--- src/rtl/display_scan_driver.sv ---
`timescale 1ns/1ps
// display_scan_driver
// Time-multiplexed driver for a two-digit common-anode seven-segment display.
// A captured 4-bit value (0-15) is split into a tens flag and a units digit.
// The two anodes alternate every REFRESH_DIV clocks, and every switch is
// separated by one fully blanked guard cycle so no ghosting reaches the
// other digit. All outputs come straight from flops.
module display_scan_driver #(
  parameter int unsigned REFRESH_DIV   = 100000,
  parameter bit          BLANK_LEADING = 1'b1
) (
  input  logic       clk,
  input  logic       rst,
  input  logic [3:0] value,
  input  logic       load,
  output logic [1:0] an,
  output logic [6:0] seg,
  output logic       slot
);

  localparam int               CNT_W     = 24;
  localparam logic [CNT_W-1:0] CNT_LAST  = CNT_W'(REFRESH_DIV - 1);
  localparam logic [CNT_W-1:0] CNT_ONE   = CNT_W'(1);
  localparam logic [6:0]       SEG_BLANK = 7'b1111111;
  localparam logic [1:0]       AN_OFF    = 2'b11;
  localparam logic [1:0]       AN_UNITS  = 2'b10;
  localparam logic [1:0]       AN_TENS   = 2'b01;

  typedef enum logic {
    ST_UNITS = 1'b0,
    ST_TENS  = 1'b1
  } state_t;

  state_t           state_q, state_d;
  logic [3:0]       cap_q, cap_d;
  logic [CNT_W-1:0] cnt_q, cnt_d;
  logic [1:0]       an_q, an_d;
  logic [6:0]       seg_q, seg_d;

  logic             tick;
  logic             tensDigit;
  logic [3:0]       unitsDigit;

  // Active-low segment pattern {g,f,e,d,c,b,a} for a decimal digit.
  function automatic logic [6:0] encDigit(input logic [3:0] d);
    logic [6:0] s;
    case (d)
      4'd0:    s = 7'b1000000;
      4'd1:    s = 7'b1111001;
      4'd2:    s = 7'b0100100;
      4'd3:    s = 7'b0110000;
      4'd4:    s = 7'b0011001;
      4'd5:    s = 7'b0010010;
      4'd6:    s = 7'b0000010;
      4'd7:    s = 7'b1111000;
      4'd8:    s = 7'b0000000;
      4'd9:    s = 7'b0010000;
      default: s = SEG_BLANK;
    endcase
    return s;
  endfunction

  // Split the captured value into tens (0 or 1) and units (0-9); both digits
  // always come from the same capture so the display is never torn.
  always_comb begin
    tensDigit  = (cap_q >= 4'd10);
    unitsDigit = tensDigit ? (cap_q - 4'd10) : cap_q;
  end

  // Refresh timing: tick marks the last cycle of a slot and is the guard cycle.
  always_comb begin
    tick  = (cnt_q == CNT_LAST);
    cnt_d = tick ? '0 : (cnt_q + CNT_ONE);
    cap_d = load ? value : cap_q;
  end

  // Next slot and next anode/segment drive; the guard blanks on every switch.
  always_comb begin
    state_d = state_q;
    an_d    = AN_OFF;
    seg_d   = SEG_BLANK;
    if (tick) begin
      state_d = (state_q == ST_UNITS) ? ST_TENS : ST_UNITS;
    end else if (state_q == ST_UNITS) begin
      an_d  = AN_UNITS;
      seg_d = encDigit(unitsDigit);
    end else if (!(BLANK_LEADING && !tensDigit)) begin
      an_d  = AN_TENS;
      seg_d = encDigit({3'b000, tensDigit});
    end
  end

  // Scan FSM plus capture, counter and output registers; reset blanks at once.
  always_ff @(posedge clk or posedge rst) begin
    if (rst) begin
      state_q <= ST_UNITS;
      cap_q   <= 4'd0;
      cnt_q   <= '0;
      an_q    <= AN_OFF;
      seg_q   <= SEG_BLANK;
    end else begin
      state_q <= state_d;
      cap_q   <= cap_d;
      cnt_q   <= cnt_d;
      an_q    <= an_d;
      seg_q   <= seg_d;
    end
  end

  assign an   = an_q;
  assign seg  = seg_q;
  assign slot = (state_q == ST_TENS);

endmodule

--- config.mk ---
export PLATFORM = asap7
export DESIGN_NAME = display_scan_driver
export DESIGN_NICKNAME = d
export VERILOG_FILES = /design/src/rtl/display_scan_driver.sv
export SDC_FILE = /design/constraint.sdc
export NUM_CORES = 1
export LEC_CHECK = 0
export ABC_AREA = 1
export BUFFER_PORTS_ARGS = -buffer_cell BUFx2_ASAP7_75t_R
export CORE_ASPECT_RATIO = 0.5
export CORE_MARGIN = 1.2
export CORE_UTILIZATION = 50
export CORNER = BC
export CTS_CLUSTER_DIAMETER = 20
export DETAILED_ROUTE_END_ITERATION = 10
export MAX_ROUTING_LAYER = M5
export PLACE_DENSITY = 0.76
export RECOVER_POWER = 25
export SLEW_MARGIN = 20
export SYNTH_ARGS = -nofsm -noshare
export SYNTH_HDL_FRONTEND = slang
export SYNTH_SLANG_ARGS = --single-unit
--- constraint.sdc ---
# times in ps, capacitances in fF
create_clock -name clk -period 300 [get_ports clk]
set_input_delay 15 -clock clk [delete_from_list [all_inputs] [get_ports clk]]
set_output_delay 15 -clock clk [all_outputs]
set_load 0.5 [all_outputs]
--- asap7_excerpts/config.mk ---
# Some lines of asap7/config.mk
# A value set with ?= is a default, which the design's own settings replace.
export DONT_USE_CELLS          = *x1p*_ASAP7* *xp*_ASAP7*
export DONT_USE_CELLS          += SDF* ICG*
export PLACE_DENSITY ?= 0.60
export MIN_ROUTING_LAYER       ?= M2
export MIN_CLK_ROUTING_LAYER   ?= M4
export MAX_ROUTING_LAYER       ?= M7
--- asap7_excerpts/tech.lef ---
# Some lines of asap7/lef/asap7_tech_1x_201209.lef
LAYER M1
  TYPE ROUTING ;
  DIRECTION VERTICAL ;
  PITCH 0.036 ;
  WIDTH 0.018 ;
END M1
LAYER M2
  TYPE ROUTING ;
  DIRECTION HORIZONTAL ;
  WIDTH 0.018 ;
  PITCH 0.045 0.036 ;
END M2
LAYER M3
  TYPE ROUTING ;
  DIRECTION VERTICAL ;
  PITCH 0.036 ;
  WIDTH 0.018 ;
END M3
LAYER M4
  TYPE ROUTING ;
  DIRECTION HORIZONTAL ;
  PITCH 0.048 ;
  WIDTH 0.024 ;
END M4
LAYER M5
  TYPE ROUTING ;
  DIRECTION VERTICAL ;
  PITCH 0.048 ;
  WIDTH 0.024 ;
END M5
LAYER M6
  TYPE ROUTING ;
  DIRECTION HORIZONTAL ;
  PITCH 0.064 ;
  WIDTH 0.032 ;
END M6
LAYER M7
  TYPE ROUTING ;
  DIRECTION VERTICAL ;
  PITCH 0.064 ;
  WIDTH 0.032 ;
  TYPE ROUTING ;
  DIRECTION VERTICAL ;
END M7
# Some lines of asap7/lef/asap7sc7p5t_28_R_1x_220121a.lef
SITE asap7sc7p5t
  CLASS CORE ;
  SIZE 0.054 BY 0.270 ;
END asap7sc7p5t
--- asap7_excerpts/setRC.tcl ---
# Some lines of asap7/setRC.tcl
# kohm/um and fF/um, for estimates until the routed wires are extracted.
set_layer_rc -layer M2 -resistance 4.62311E-02 -capacitance 1.84542E-01
set_layer_rc -layer M3 -resistance 3.63251E-02 -capacitance 1.53955E-01
set_layer_rc -layer M4 -resistance 2.03083E-02 -capacitance 1.89434E-01
set_layer_rc -layer M5 -resistance 1.93005E-02 -capacitance 1.71593E-01
set_layer_rc -layer M6 -resistance 1.18619E-02 -capacitance 1.76146E-01
set_layer_rc -layer M7 -resistance 1.25311E-02 -capacitance 1.47030E-01
set_wire_rc -signal -resistance 3.23151E-02 -capacitance 1.73323E-01
set_wire_rc -clock -resistance 5.13971E-02 -capacitance 1.44549E-01
--- asap7_excerpts/cells.lib ---
/* Excerpt of the cell library that the flow read, with its values unchanged. Cells: for some kinds
   of gate, the type with the most instances after synthesis (run 1). It also covers part of the
   worst setup path after synthesis (run 1). Delay tables are given for some arcs of that path, cut
   to the rows and columns near its slews and loads. The other tables are samples, cut to their
   first index points. All files have the units and conditions of the first. Everything else is left
   out. */
/* asap7/lib/NLDM/asap7sc7p5t_AO_RVT_FF_nldm_211120.lib.gz */
library (asap7sc7p5t_AO_RVT_FF_nldm_211120) {
  delay_model : table_lookup;
  capacitive_load_unit (1,ff);
  leakage_power_unit : "1pW";
  time_unit : "1ps";
  voltage_unit : "1V";
  input_threshold_pct_fall : 50;
  input_threshold_pct_rise : 50;
  nom_temperature : 0;
  nom_voltage : 0.77;
  output_threshold_pct_fall : 50;
  output_threshold_pct_rise : 50;
  slew_lower_threshold_pct_fall : 10;
  slew_lower_threshold_pct_rise : 10;
  slew_upper_threshold_pct_fall : 90;
  slew_upper_threshold_pct_rise : 90;
  operating_conditions (PVT_0P77V_0C) {
    process : 1;
    temperature : 0;
    voltage : 0.77;
  }
  cell (AOI21x1_ASAP7_75t_R) {
    area : 0.11664;
    leakage_power () {
      value : 80.7926;
    }
    pin (Y) {
      direction : output;
      function : "(!A1 * !B) + (!A2 * !B)";
    }
    pin (A1) {
      direction : input;
      capacitance : 1.23979;
    }
    pin (A2) {
      direction : input;
      capacitance : 1.08977;
    }
    pin (B) {
      direction : input;
      capacitance : 1.24162;
    }
  }
}
/* asap7/lib/NLDM/asap7sc7p5t_INVBUF_RVT_FF_nldm_220122.lib.gz */
library (asap7sc7p5t_INVBUF_RVT_FF_nldm_211120) {
  cell (INVx1_ASAP7_75t_R) {
    area : 0.04374;
    leakage_power () {
      value : 32.6162;
    }
    pin (Y) {
      direction : output;
      function : "!A";
    }
    pin (A) {
      direction : input;
      capacitance : 0.683716;
    }
  }
}
/* asap7/lib/NLDM/asap7sc7p5t_SIMPLE_RVT_FF_nldm_211120.lib.gz */
library (asap7sc7p5t_SIMPLE_RVT_FF_nldm_250407) {
  lu_table_template (delay_template_7x7) {
    variable_1 : input_net_transition;
    variable_2 : total_output_net_capacitance;
  }
  power_lut_template (power_template_7x7) {
    variable_1 : input_transition_time;
    variable_2 : total_output_net_capacitance;
  }
  cell (NAND2x1_ASAP7_75t_R) {
    area : 0.08748;
    cell_leakage_power : 73.0228;
    leakage_power () {
      value : 73.0228;
    }
    pin (Y) {
      direction : output;
      function : "(!A) + (!B)";
    }
    pin (A) {
      direction : input;
      capacitance : 1.07898;
    }
    pin (B) {
      direction : input;
      capacitance : 1.08055;
    }
  }
  cell (NAND2x2_ASAP7_75t_R) {
    area : 0.1458;
    pin (Y) {
      direction : output;
      function : "(!A) + (!B)";
      timing () {
        related_pin : "A";
        timing_sense : negative_unate;
        timing_type : combinational;
        cell_rise (delay_template_7x7) {
          index_1 ("10, 20");
          index_2 ("5.76, 11.52, 23.04");
          values ( \
            "15.3199, 23.0438, 38.3531", \
            "18.7669, 26.515, 41.8539" \
          );
        }
      }
      timing () {
        related_pin : "B";
        timing_sense : negative_unate;
        timing_type : combinational;
        cell_rise (delay_template_7x7) {
          index_1 ("20, 40, 80");
          index_2 ("2.88, 5.76, 11.52");
          values ( \
            "12.9648, 17.418, 25.23", \
            "17.103, 22.9483, 32.1045", \
            "23.1983, 30.8732, 42.9056" \
          );
        }
      }
    }
    pin (A) {
      direction : input;
      capacitance : 2.09909;
    }
    pin (B) {
      direction : input;
      capacitance : 2.22176;
    }
  }
  cell (NOR2x1_ASAP7_75t_R) {
    area : 0.08748;
    cell_leakage_power : 45.8729;
    leakage_power () {
      value : 45.8729;
    }
    pin (Y) {
      direction : output;
      function : "(!A * !B)";
      timing () {
        related_pin : "B";
        timing_sense : negative_unate;
        timing_type : combinational;
        cell_fall (delay_template_7x7) {
          index_1 ("20, 40, 80");
          index_2 ("2.88, 5.76");
          values ( \
            "15.6103, 22.5113", \
            "20.0074, 28.5541", \
            "25.8586, 37.1815" \
          );
        }
      }
      internal_power () {
        related_pin : "B";
        rise_power (power_template_7x7) {
          index_1 ("5, 10, 20");
          index_2 ("0.72, 1.44, 2.88");
          values ( \
            "0.582777, 0.596245, 0.607077", \
            "0.567803, 0.578972, 0.593691", \
            "0.565157, 0.570824, 0.580211" \
          );
        }
      }
    }
    pin (A) {
      direction : input;
      capacitance : 1.08944;
    }
    pin (B) {
      direction : input;
      capacitance : 1.10419;
    }
  }
  cell (NOR2x2_ASAP7_75t_R) {
    area : 0.1458;
    pin (Y) {
      direction : output;
      function : "(!A * !B)";
      timing () {
        related_pin : "A";
        timing_sense : negative_unate;
        timing_type : combinational;
        cell_fall (delay_template_7x7) {
          index_1 ("20, 40");
          index_2 ("2.88, 5.76, 11.52, 23.04");
          values ( \
            "13.02, 16.8879, 23.7455, 37.2477", \
            "16.8085, 21.8272, 29.9906, 43.7167" \
          );
        }
      }
    }
    pin (A) {
      direction : input;
      capacitance : 2.10831;
    }
    pin (B) {
      direction : input;
      capacitance : 2.22658;
    }
  }
  cell (XOR2x2_ASAP7_75t_R) {
    area : 0.16038;
    pin (Y) {
      direction : output;
      function : "(A * !B) + (!A * B)";
      timing () {
        related_pin : "A";
        timing_sense : non_unate;
        timing_type : combinational;
        cell_rise (delay_template_7x7) {
          index_1 ("20, 40");
          index_2 ("1.44, 2.88, 5.76");
          values ( \
            "27.5547, 30.1879, 34.6614", \
            "31.3886, 34.001, 38.463" \
          );
        }
      }
    }
    pin (A) {
      direction : input;
      capacitance : 0.995826;
    }
    pin (B) {
      direction : input;
      capacitance : 1.08174;
    }
  }
}
/* asap7/lib/NLDM/asap7sc7p5t_SEQ_RVT_FF_nldm_220123.lib */
library (asap7sc7p5t_SEQ_RVT_FF_nldm_220123) {
  lu_table_template (delay_template_7x7) {
    variable_1 : input_net_transition;
    variable_2 : total_output_net_capacitance;
  }
  power_lut_template (passive_power_template_7x1) {
    variable_1 : input_transition_time;
  }
  cell (DFFASRHQNx1_ASAP7_75t_R) {
    area : 0.37908;
    leakage_power () {
      value : 190.671;
    }
    pin (QN) {
      direction : output;
      function : "IQN";
      timing () {
        related_pin : "CLK";
        timing_sense : non_unate;
        timing_type : rising_edge;
        cell_rise (delay_template_7x7) {
          index_1 ("5, 10");
          index_2 ("2.88, 5.76, 11.52");
          values ( \
            "46.3054, 55.9834, 72.4464", \
            "47.8334, 57.5094, 74.0094" \
          );
        }
      }
    }
    pin (CLK) {
      direction : input;
      capacitance : 0.503152;
      internal_power () {
        when : "(!D * !RESETN * !SETN * !QN)";
        rise_power (passive_power_template_7x1) {
          index_1 ("5, 10, 20");
          values ( \
            "0.3345, 0.32966, 0.324972" \
          );
        }
      }
    }
    pin (D) {
      direction : input;
      capacitance : 0.623429;
    }
    pin (RESETN) {
      direction : input;
      capacitance : 0.802909;
    }
    pin (SETN) {
      direction : input;
      capacitance : 1.16446;
    }
    ff (IQN,IQNN) {
      clear : "!SETN";
      clocked_on : "CLK";
      next_state : "!D";
      preset : "!RESETN";
    }
  }
}
== Word-level counts from Yosys, hierarchy flattened ==
Memory sizes are Yosys's and may differ from the RTL's.
Index checks and enable logic that the tools add are counted.
Cells by class
  mux-type cells: 9
  equal/unequal tests: 1
  add/sub/neg operators: 2
  magnitude comparators: 1
Operators with widths (number)
  24-bit by 1-bit adder with 24-bit output (second input constant): 1
  24-bit by 17-bit equality test with 1-bit output (second input constant): 1
  24-bit two-way mux: 1
  7-bit two-way mux: 2
  2-bit two-way mux: 3
  4-bit >= comparator (second input constant): 1
  4-bit two-way mux: 1
  4-bit subtractor (second input constant): 1
  3-bit two-way mux: 1
  1-bit two-way mux: 1
Storage, ports and cells
  ROM bits: 112
  output and inout port bits: 10
  flip-flop bits (word level): 38
  memories kept: 1
  bits of input ports: 7
Memory list
  (no name shown): words 16, bits a word 7, rd ports 1, clocked after memory_dff 0, write ports 0, RTL line 47  | case (d)

== Longest topological paths before layout ==
Gate-level depths: netlist (run 1).
An unclocked memory read counts as a cell.
  word-level depth: 5
  mapped depth: 8

== Worst setup path before layout (run 1) ==
No wires, ideal clock.
  path kind: register -> register
  start: reg cnt_q[0]
  end: reg cnt_q[13]
  cell stages (with the launch flop): 7
  data arrival time: 164.3 ps
  data required time: 285.3 ps
  library setup time: 14.7 ps
  path slack: 121.0 ps
  cell sequence: DFFASRHQNx1 > NOR2x2 > NAND2x2 > NOR2x2 > NAND2x2 > NOR2x1 > XOR2x2
On the way
  longest elaborated chain between the ends: 2
  elaborated cells between the ends (all ways): 3
  classes of those cells: add/sub (1); eq/ne (1); mux (1)
RTL lines
  start: declaration: RTL line 36  | logic [CNT_W-1:0] cnt_q, cnt_d;
  start signal: assignment: RTL line 104  | cnt_q <= cnt_d;
  24-bit by 1-bit adder with 24-bit output or 24-bit by 17-bit equality test with 1-bit output (tied branches): RTL line 73, 72
  24-bit two-way mux (*): RTL line 73  | cnt_d = tick ? '0 : (cnt_q + CNT_ONE);
  via cnt_d[13]: RTL line 36
The timed path passes the listed nets; every way through them passes the cells marked *.
A chain may end at the register's enable or synchronous reset.

== Worst setup path in the final report (run 1) ==
Ends and elaborated chain as after synthesis.

== The excerpt's cells in the synthesized netlist (run 1) ==
Instances and area
  INVx1: number 48, area of all instances 2.100 µm²
  NOR2x1: number 41, area of all instances 3.587 µm²
  DFFASRHQNx1: number 38, area of all instances 14.405 µm²
  NAND2x1: number 32, area of all instances 2.799 µm²
  AOI21x1: number 12, area of all instances 1.400 µm²
  XOR2x2: number 11, area of all instances 1.764 µm²
  NOR2x2: number 5, area of all instances 0.729 µm²
  NAND2x2: number 3, area of all instances 0.437 µm²
  types not in the excerpt (16): number 62, area of all instances 6.911 µm²
  total: number 252, area of all instances 34.132 µm²

== Cell delays on the worst setup path before layout (run 1) ==
No wires, ideal clock.
Start of the path
  path kind: register -> register
  clock arrival at the launching flip-flop: 0.0 ps
Arcs
  DFFASRHQNx1: arc CLK to QN, edges rise to rise, slew at the input 0.0 ps, output load 3.58 fF, arc delay 47.1 ps
  NOR2x2: arc A to Y, edges rise to fall, slew at the input 31.4 ps, output load 4.11 fF, arc delay 17.1 ps
  NAND2x2: arc A to Y, edges fall to rise, slew at the input 19.7 ps, output load 6.90 fF, arc delay 20.2 ps
  NOR2x2: arc A to Y, edges rise to fall, slew at the input 27.5 ps, output load 6.12 fF, arc delay 19.2 ps
  NAND2x2: arc B to Y, edges fall to rise, slew at the input 23.4 ps, output load 5.33 fF, arc delay 17.6 ps
  NOR2x1: arc B to Y, edges rise to fall, slew at the input 21.9 ps, output load 3.18 fF, arc delay 16.8 ps
  XOR2x2: arc A to Y, edges fall to rise, slew at the input 21.1 ps, output load 0.62 fF, arc delay 26.3 ps
End of the path
  data arrival time: 164.3 ps
  data required time: 285.3 ps
  path slack: 121.0 ps

==> results of run 1 <==
==> sequential cells by signal (all words and copies together) (netlist names) <==
register	flops
cap_q	4
seg	7
cnt_q	24
an	2
slot	1
==> power groups by stage <==
| stage | clock [uW] | combinational, uW | sequential [uW] |
|---|---|---|---|
| finish | 135 | 50.1 | 137 |
| global route | 143 | 53.8 | 137 |
| CTS | 138 | 50.5 | 137 |
| detailed placement | 0 | 46.0 | 141 |
| global placement | 0 | 45.5 | 140 |
| floorplan | 0 | 36.5 | 139 |
==> logic make-up after synthesis <==
| logic type | after synthesis |
|---|---|
| compound gates | 33 |
| other cells | 1 |
| simple gates | 111 |
| xor+xnor | 13 |
| flops | 38 |
| buf+inv | 56 |
==> layout make-up <==
class / count / share of cell area
Tap cell: 42 / 0.0309
Clock buffer: 7 / 0.0206
Multi-Input combinational cell: 157 / 0.428
Sequential cell: 38 / 0.363
Timing Repair Buffer: 30 / 0.0551
Inverter: 51 / 0.0581
Clock inverter: 1 / 0.00257
Tie cell: 38 / 0.0419
==> placed cells by master (no fill, tap or decap), types with 7 or more instances in the layout <==
master and instances:
TIEHIx1 38, BUFx2 31, NAND2x1 32, OAI21x1 8, DFFASRHQNx1 38, OA21x2 7, XOR2x2 11, INVx1 48
NOR2x1 41, AOI21x1 12, NOR3x1 8
==> final timing paths <==
check | startpoint | cells past startpoint | endpoint | slack, ps
max in group asynchronous | rst | 4 | an[1]$_DFF_PP1_ | 198
min in group clk | load | 3 | cap_q[0]$_DFFE_PP0P_ | 6
setup / recovery | cnt_q[0]$_DFF_PP0_ | 6 | cnt_q[13]$_DFF_PP0_ | 107
setup reg to reg | cnt_q[0]$_DFF_PP0_ | 6 | cnt_q[13]$_DFF_PP0_ | 107
hold reg to reg | cnt_q[0]$_DFF_PP0_ | 0 | cnt_q[0]$_DFF_PP0_ | 40
hold / removal | rst | 3 | cap_q[3]$_DFFE_PP0P_ | 1
==> worst reg2reg max path, delay by kind of cell (launching register included) <==
kind	cells	stage delay, ps
simple gates	5	98
flops	1	53
xor+xnor	1	28
==> metrics by stage <==
stage	hold slack, ps	power, uW	instances	worst slack [ps]	cell area (sq um)
2_1_floorplan	17.3	176	289	121	35.8
3_3_place_gp	29.1	186	343	114	37.8
3_5_place_dp	29.0	187	343	111	37.8
4_1_cts	2.46	325	364	107	39.7
5_1_grt	1.89	334	364	103	39.7
6_report	1.17	322	364	107	39.7
==> layer usage <==
layer  track usage  up-vias  part of all wire
M7               -        -                 0
M6               -        0                 0
M5          0.0174        0             0.027
M4          0.0182       13             0.060
M3           0.129       70              0.52
M2           0.128     1170              0.39
M1               -      857                 -
==> flow_metrics.py, run 1 <==
metrics = {
    "status": {
        "outcome": "completed",
    },
    "power_and_ir_drop": {
        "powerDensity_mw_per_mm2": 8120,
        "ir_worst_vdd_mv": 2.56,
        "p_int_uw": 224,
        "pwr-share-comb": 0.155,
        "p_sw_uw": 97.6,
        "p_seq_frac": 0.425,
        "swShare": 0.303,
        "clkPwrFrac": 0.419,
        "p_leak_uw": 0.0184,
    },
    "clocking": {
        "postCtsResizedCells": 0,
        "clk_latency_ps": 42,
        "cts_buffers": 5,
        "cts_tree": "built",
        "path_clk_slew_ps": 18,
        "clock_path_buffers": 2,
        "cts_setup_buffers": 0,
        "clockRootBuffer": "BUFx4",
        "clock_sinks": 38,
        "htreeDepth": 2,
        "cts_hold_buf": 13,
    },
    "synth": {
        "synth_comb_area_leader": "simple AND/OR/NAND/NOR gates",
        "yosys_most_used_dff": "DFFASRHQNx1",
        "avgSynthCellArea_sq_um": 0.135,
        "yosys.area.top_type": "DFFASRHQNx1",
        "synth_top_cell_area_share": 0.422,
        "synth_async_sr_flop_share": 1.00,
        "yosysMostFrequentCell": "INVx1",
        "synth_commonest_cells": "INVx1 (48), NOR2x1 (41), DFFASRHQNx1 (38)",
        "synthSimpleGateAreaFrac": 0.331,
        "netlist_area_sq_um": 34.1,
        "synth_compound_area_frac": 0.105,
        "ys_warn_count": 1,
        "synthCells": 252,
        "seq_area_frac_synth": 0.422,
        "synth-xor-area-share": 0.0611,
        "synth_cell_type_count": 24,
        "synth_area_leaders": "DFFASRHQNx1 (42%), NOR2x1 (11%), NAND2x1 (8.2%)",
        "ys_ff_latch": 38,
        "synthAdderAreaFrac": 0,
    },
    "worst_setup_path": {
        "worstSetupPathType": "flip-flop to flip-flop",
        "required_ps": 329,
        "crit_path_max_fanout": 4,
        "crit_family": "simple AND/OR/NAND/NOR gates",
        "end_kind": "flip-flop",
        "path_cells": "NOR2x2 > NAND2x2 > NOR2x2 > NAND2x2 > NOR2x1 > XOR2x2",
        "crit_arrival_ps": 221,
        "max_stage_delay_ps": 53,
        "cp-start-kind": "flip-flop",
        "slowest_stage": "DFFASRHQNx1",
        "crit_buf_inv": 0,
    },
    "hold_path": {
        "hold_path_class": "primary input to async pin",
    },
    "timing": {
        "worst_slew_pin_slew_ps": 96.0,
        "slew_headroom": 0.700,
        "layout_min_cycle_time_ps": 193,
        "finalCritPeriodShare": 0.642,
        "fmax_mhz": 5190,
        "slew_viol_final": 0,
        "setup_viol": 0,
        "finalClockSkew_ps": 2.78,
        "rsz0062_at_grt": "no",
        "fin_setup_tns_ps": 0,
        "hold_viol_final": 0,
    },
    "cells_and_area": {
        "utilization": 0.603,
        "area_growth_pct": 16.2,
        "fill_cells": 345,
        "multi_input_area_sq_um": 17.0,
        "drive_gt1_frac": 0.239,
        "seqCellArea_sq_um": 14.4,
        "n_antenna_cell": 0,
        "layout.nets": 328,
    },
    "global_route": {
        "grt_usage": 0.0787,
        "grt_pass1_vias": 2077,
        "grt_pass1_wl_um": 912,
        "grt_start_max_net_pins": 27,
        "grt_overflow": 0,
    },
    "routing": {
        "drc_errors": 0,
        "drt.antenna.violating_nets": 0,
        "wirelength_um": 521,
        "firstDrtPassIters": 3,
        "route.m4.wl_um": 31,
        "drt_iter0_markers": 36,
        "via_count": 2110,
        "wl_m3_um": 270,
        "avgViaCountPerCell": 5.80,
        "drt-m2-wl_um": 204,
        "wire_per_inst_um": 1.43,
    },
    "die": {
        "dieHeight_um": 8.24,
        "die-area_sq_um": 116,
        "io_pins": 17,
        "die_w_um": 14.1,
        "core_area_sq_um": 65.8,
        "initial_core_util": 0.518,
        "row_count": 21,
    },
    "job": {
        "cap_violations": 0,
    },
    "place": {
        "dp.final_hpwl_um": 420,
        "gp_congestion": 0.557,
        "portBuffers": 16,
    },
}
Power figures use the tool's default switching activity.
==> run 2, diff against run 1 <==
ABC_AREA = 0   (was 1)
PLACE_DENSITY = 0.79   (was 0.76)
clock period = 155 ps   (was 300 ps; I/O delays follow)
==> run 2 against run 1 <==
  * The flow now finishes with violations (negative setup slack)
  * Combinational power increased by 120%
  * Global-route usage is 0.53 points higher
  * Critical path depth is 1 higher
  * Clock power increased by 85%
  * Hold slack gained 9.5 ps
  * Fmax decreased by 1.9%
  * Largest cell class is now registers
  * Highest routed layer unchanged
==> flow_metrics.py, run 2 <==
metrics = {
    "status": {
        "outcome": "complete, but fails checks",
        "violations": "negative setup slack",
    },
    "synth": {
        "synthAdderAreaFrac": 0,
        "yosysMostFrequentCell": "DFFASRHQNx1",
        "synth_cell_type_count": 24,
        "synth_async_sr_flop_share": 1.00,
        "synth_comb_area_leader": "simple AND/OR/NAND/NOR gates",
        "ys_ff_latch": 38,
        "synth_top_cell_area_share": 0.524,
        "synthCells": 174,
        "synth_commonest_cells": "DFFASRHQNx1 (38), INVx1 (21), OR3x1 (18)",
        "synth_compound_area_frac": 0.0928,
        "netlist_area_sq_um": 27.5,
        "avgSynthCellArea_sq_um": 0.158,
        "yosys_most_used_dff": "DFFASRHQNx1",
        "ys_warn_count": 1,
        "synthSimpleGateAreaFrac": 0.229,
        "synth_area_leaders": "DFFASRHQNx1 (52%), XOR2x2 (7.6%), OR3x1 (5.7%)",
        "seq_area_frac_synth": 0.524,
        "synth-xor-area-share": 0.0933,
        "yosys.area.top_type": "DFFASRHQNx1",
    },
    "global_route": {
        "busiest_layer": "M3",
        "grt_pass1_wl_um": 812,
        "grt_start_max_net_pins": 16,
        "use_m4": 0.0194,
        "grt_overflow": 0,
        "globalRoutem3Util": 0.135,
        "grt_usage": 0.0840,
        "grt_pass1_vias": 1865,
        "use_m2": 0.135,
    },
    "cells_and_area": {
        "largest_reg_flops": 24,
        "final_common_cell": "BUFx3",
        "drive_gt1_frac": 0.456,
        "utilization": 0.750,
        "layout.nets": 304,
        "n_antenna_cell": 0,
        "largest_register": "cnt_q",
        "mostFrequentLayoutCells": "BUFx3 (45), BUFx2 (42), DFFASRHQNx1 (38), TIEHIx1 (38), INVx1 (21)",
        "area_growth_pct": 38.1,
        "fill_cells": 217,
    },
    "timing": {
        "hold_viol_final": 0,
        "finalClockSkew_ps": 3.54,
        "rsz0062_at_grt": "yes",
        "slew_headroom": 0.656,
        "layout_min_cycle_time_ps": 196,
        "fmax_mhz": 5090,
        "slew_viol_final": 0,
        "hold-worst-slack_ps": 10.7,
        "fin_ws_ps": -41.3,
        "setup_viol": 29,
        "finalCritPeriodShare": 1.27,
        "worst_slew_pin_slew_ps": 110,
    },
    "routing": {
        "drc_errors": 0,
        "firstDrtPassIters": 2,
        "wire_per_inst_um": 1.53,
        "avgViaCountPerCell": 5.94,
        "via_count": 1984,
        "wirelength_um": 510,
        "drt.antenna.violating_nets": 0,
        "drt_iter0_markers": 21,
    },
    "power_and_ir_drop": {
        "ir_worst_vdd_mv": 6.02,
        "p_leak_uw": 0.0238,
        "powerDensity_mw_per_mm2": 16500,
    },
    "die": {
        "dieHeight_um": 7.64,
        "row_count": 18,
        "initial_core_util": 0.543,
        "core_area_sq_um": 50.7,
        "io_pins": 17,
        "die_w_um": 12.9,
        "die-area_sq_um": 98.5,
    },
    "place": {
        "dp.final_hpwl_um": 343,
        "gp_congestion": 0.633,
        "portBuffers": 16,
        "pre_cts_ws_ps": -39.2,
    },
    "clocking": {
        "cts_buffers": 5,
        "clk_latency_ps": 40,
        "clockRootBuffer": "BUFx2",
        "clock_path_buffers": 2,
        "path_clk_slew_ps": 27,
        "cts_tree": "built",
        "htreeDepth": 2,
        "clock_sinks": 38,
    },
    "worst_setup_path": {
        "crit_arrival_ps": 224,
        "end_kind": "flip-flop",
        "required_ps": 182,
        "crit_path_max_fanout": 7,
        "cp-start-kind": "flip-flop",
        "worstSetupPathType": "flip-flop to flip-flop",
    },
    "job": {
        "cap_violations": 0,
    },
    "hold_path": {
        "hold_path_class": "primary input to async pin",
    },
}
[run 2: through the flow]
step                      area, sq um  TNS (ps)  std cells  total power (uW)
after global placement           34.1      -620        291               371
final                            38.0      -816        334               627
after CTS                        37.1      -682        326               626
after detailed placement         34.1      -659        291               373
after floorplan                  29.4      -751        211               348
after global routing             38.0      -985        334               648
[run 2: worst max-delay path, stage by stage (launching register included)]
cell and delay, ps:
DFFASRHQNx1 47, OR5x1 37, OR4x1 30, BUFx6f 16, BUFx6f 14, BUFx6f 12, OAI21x1 8, AND3x1 18
[run 2: path summary, 6_finish.rpt]
kind,start,depth (start not counted),endpoint,slack (ps)
setup reg to reg,cnt_q[0]$_DFF_PP0_,7,cnt_q[16]$_DFF_PP0_,-41
setup / recovery,cnt_q[0]$_DFF_PP0_,7,cnt_q[16]$_DFF_PP0_,-41
max in group asynchronous,rst,5,cnt_q[14]$_DFF_PP0_,81
hold reg to reg,cnt_q[0]$_DFF_PP0_,1,cnt_q[0]$_DFF_PP0_,48
min in group clk,load,4,cap_q[1]$_DFFE_PP0P_,14
hold / removal,rst,4,slot$_DFFE_PP0P_,11
[run 2: kinds of logic after synthesis]
logic type             count (synthesis)
AO/OA/AOI/OAI                         23
XOR/XNOR                              16
other                                  1
buffers and inverters                 29
flip-flops                            38
AND/OR/NAND/NOR                       67
[run 2: layout make-up]
class	count	area, sq um	share of cell area
clock buffers	7	0.773	0.0204
well taps	36	1.05	0.0276
tie cells	38	1.66	0.0438
clock inverters	1	0.0875	0.00230
repair buffers	87	7.36	0.194
inverters	21	0.919	0.0242
multi-input cells	106	11.7	0.308
flip-flops and latches	38	14.4	0.379
[run 2: power breakdown]
part	switching (uW)	internal, uW	total [uW]
sequential	9.64	257	267
clock	129	120	250
combinational	51.1	58.6	110
[run 2: what timing repair did]
action	CTS	global route
pin swaps	10	9
setup buffers	8	8
setup endpoints to repair	28	29
hold buffers	19	0
resized for setup	1	5
hold endpoints to repair	5	0
[run 2: layer usage]
metal | wire, um | part of all wire
M7 | 0 | 0
M6 | 0 | 0
M5 | 16 | 0.031
M4 | 39 | 0.076
M3 | 271 | 0.53
M2 | 182 | 0.36
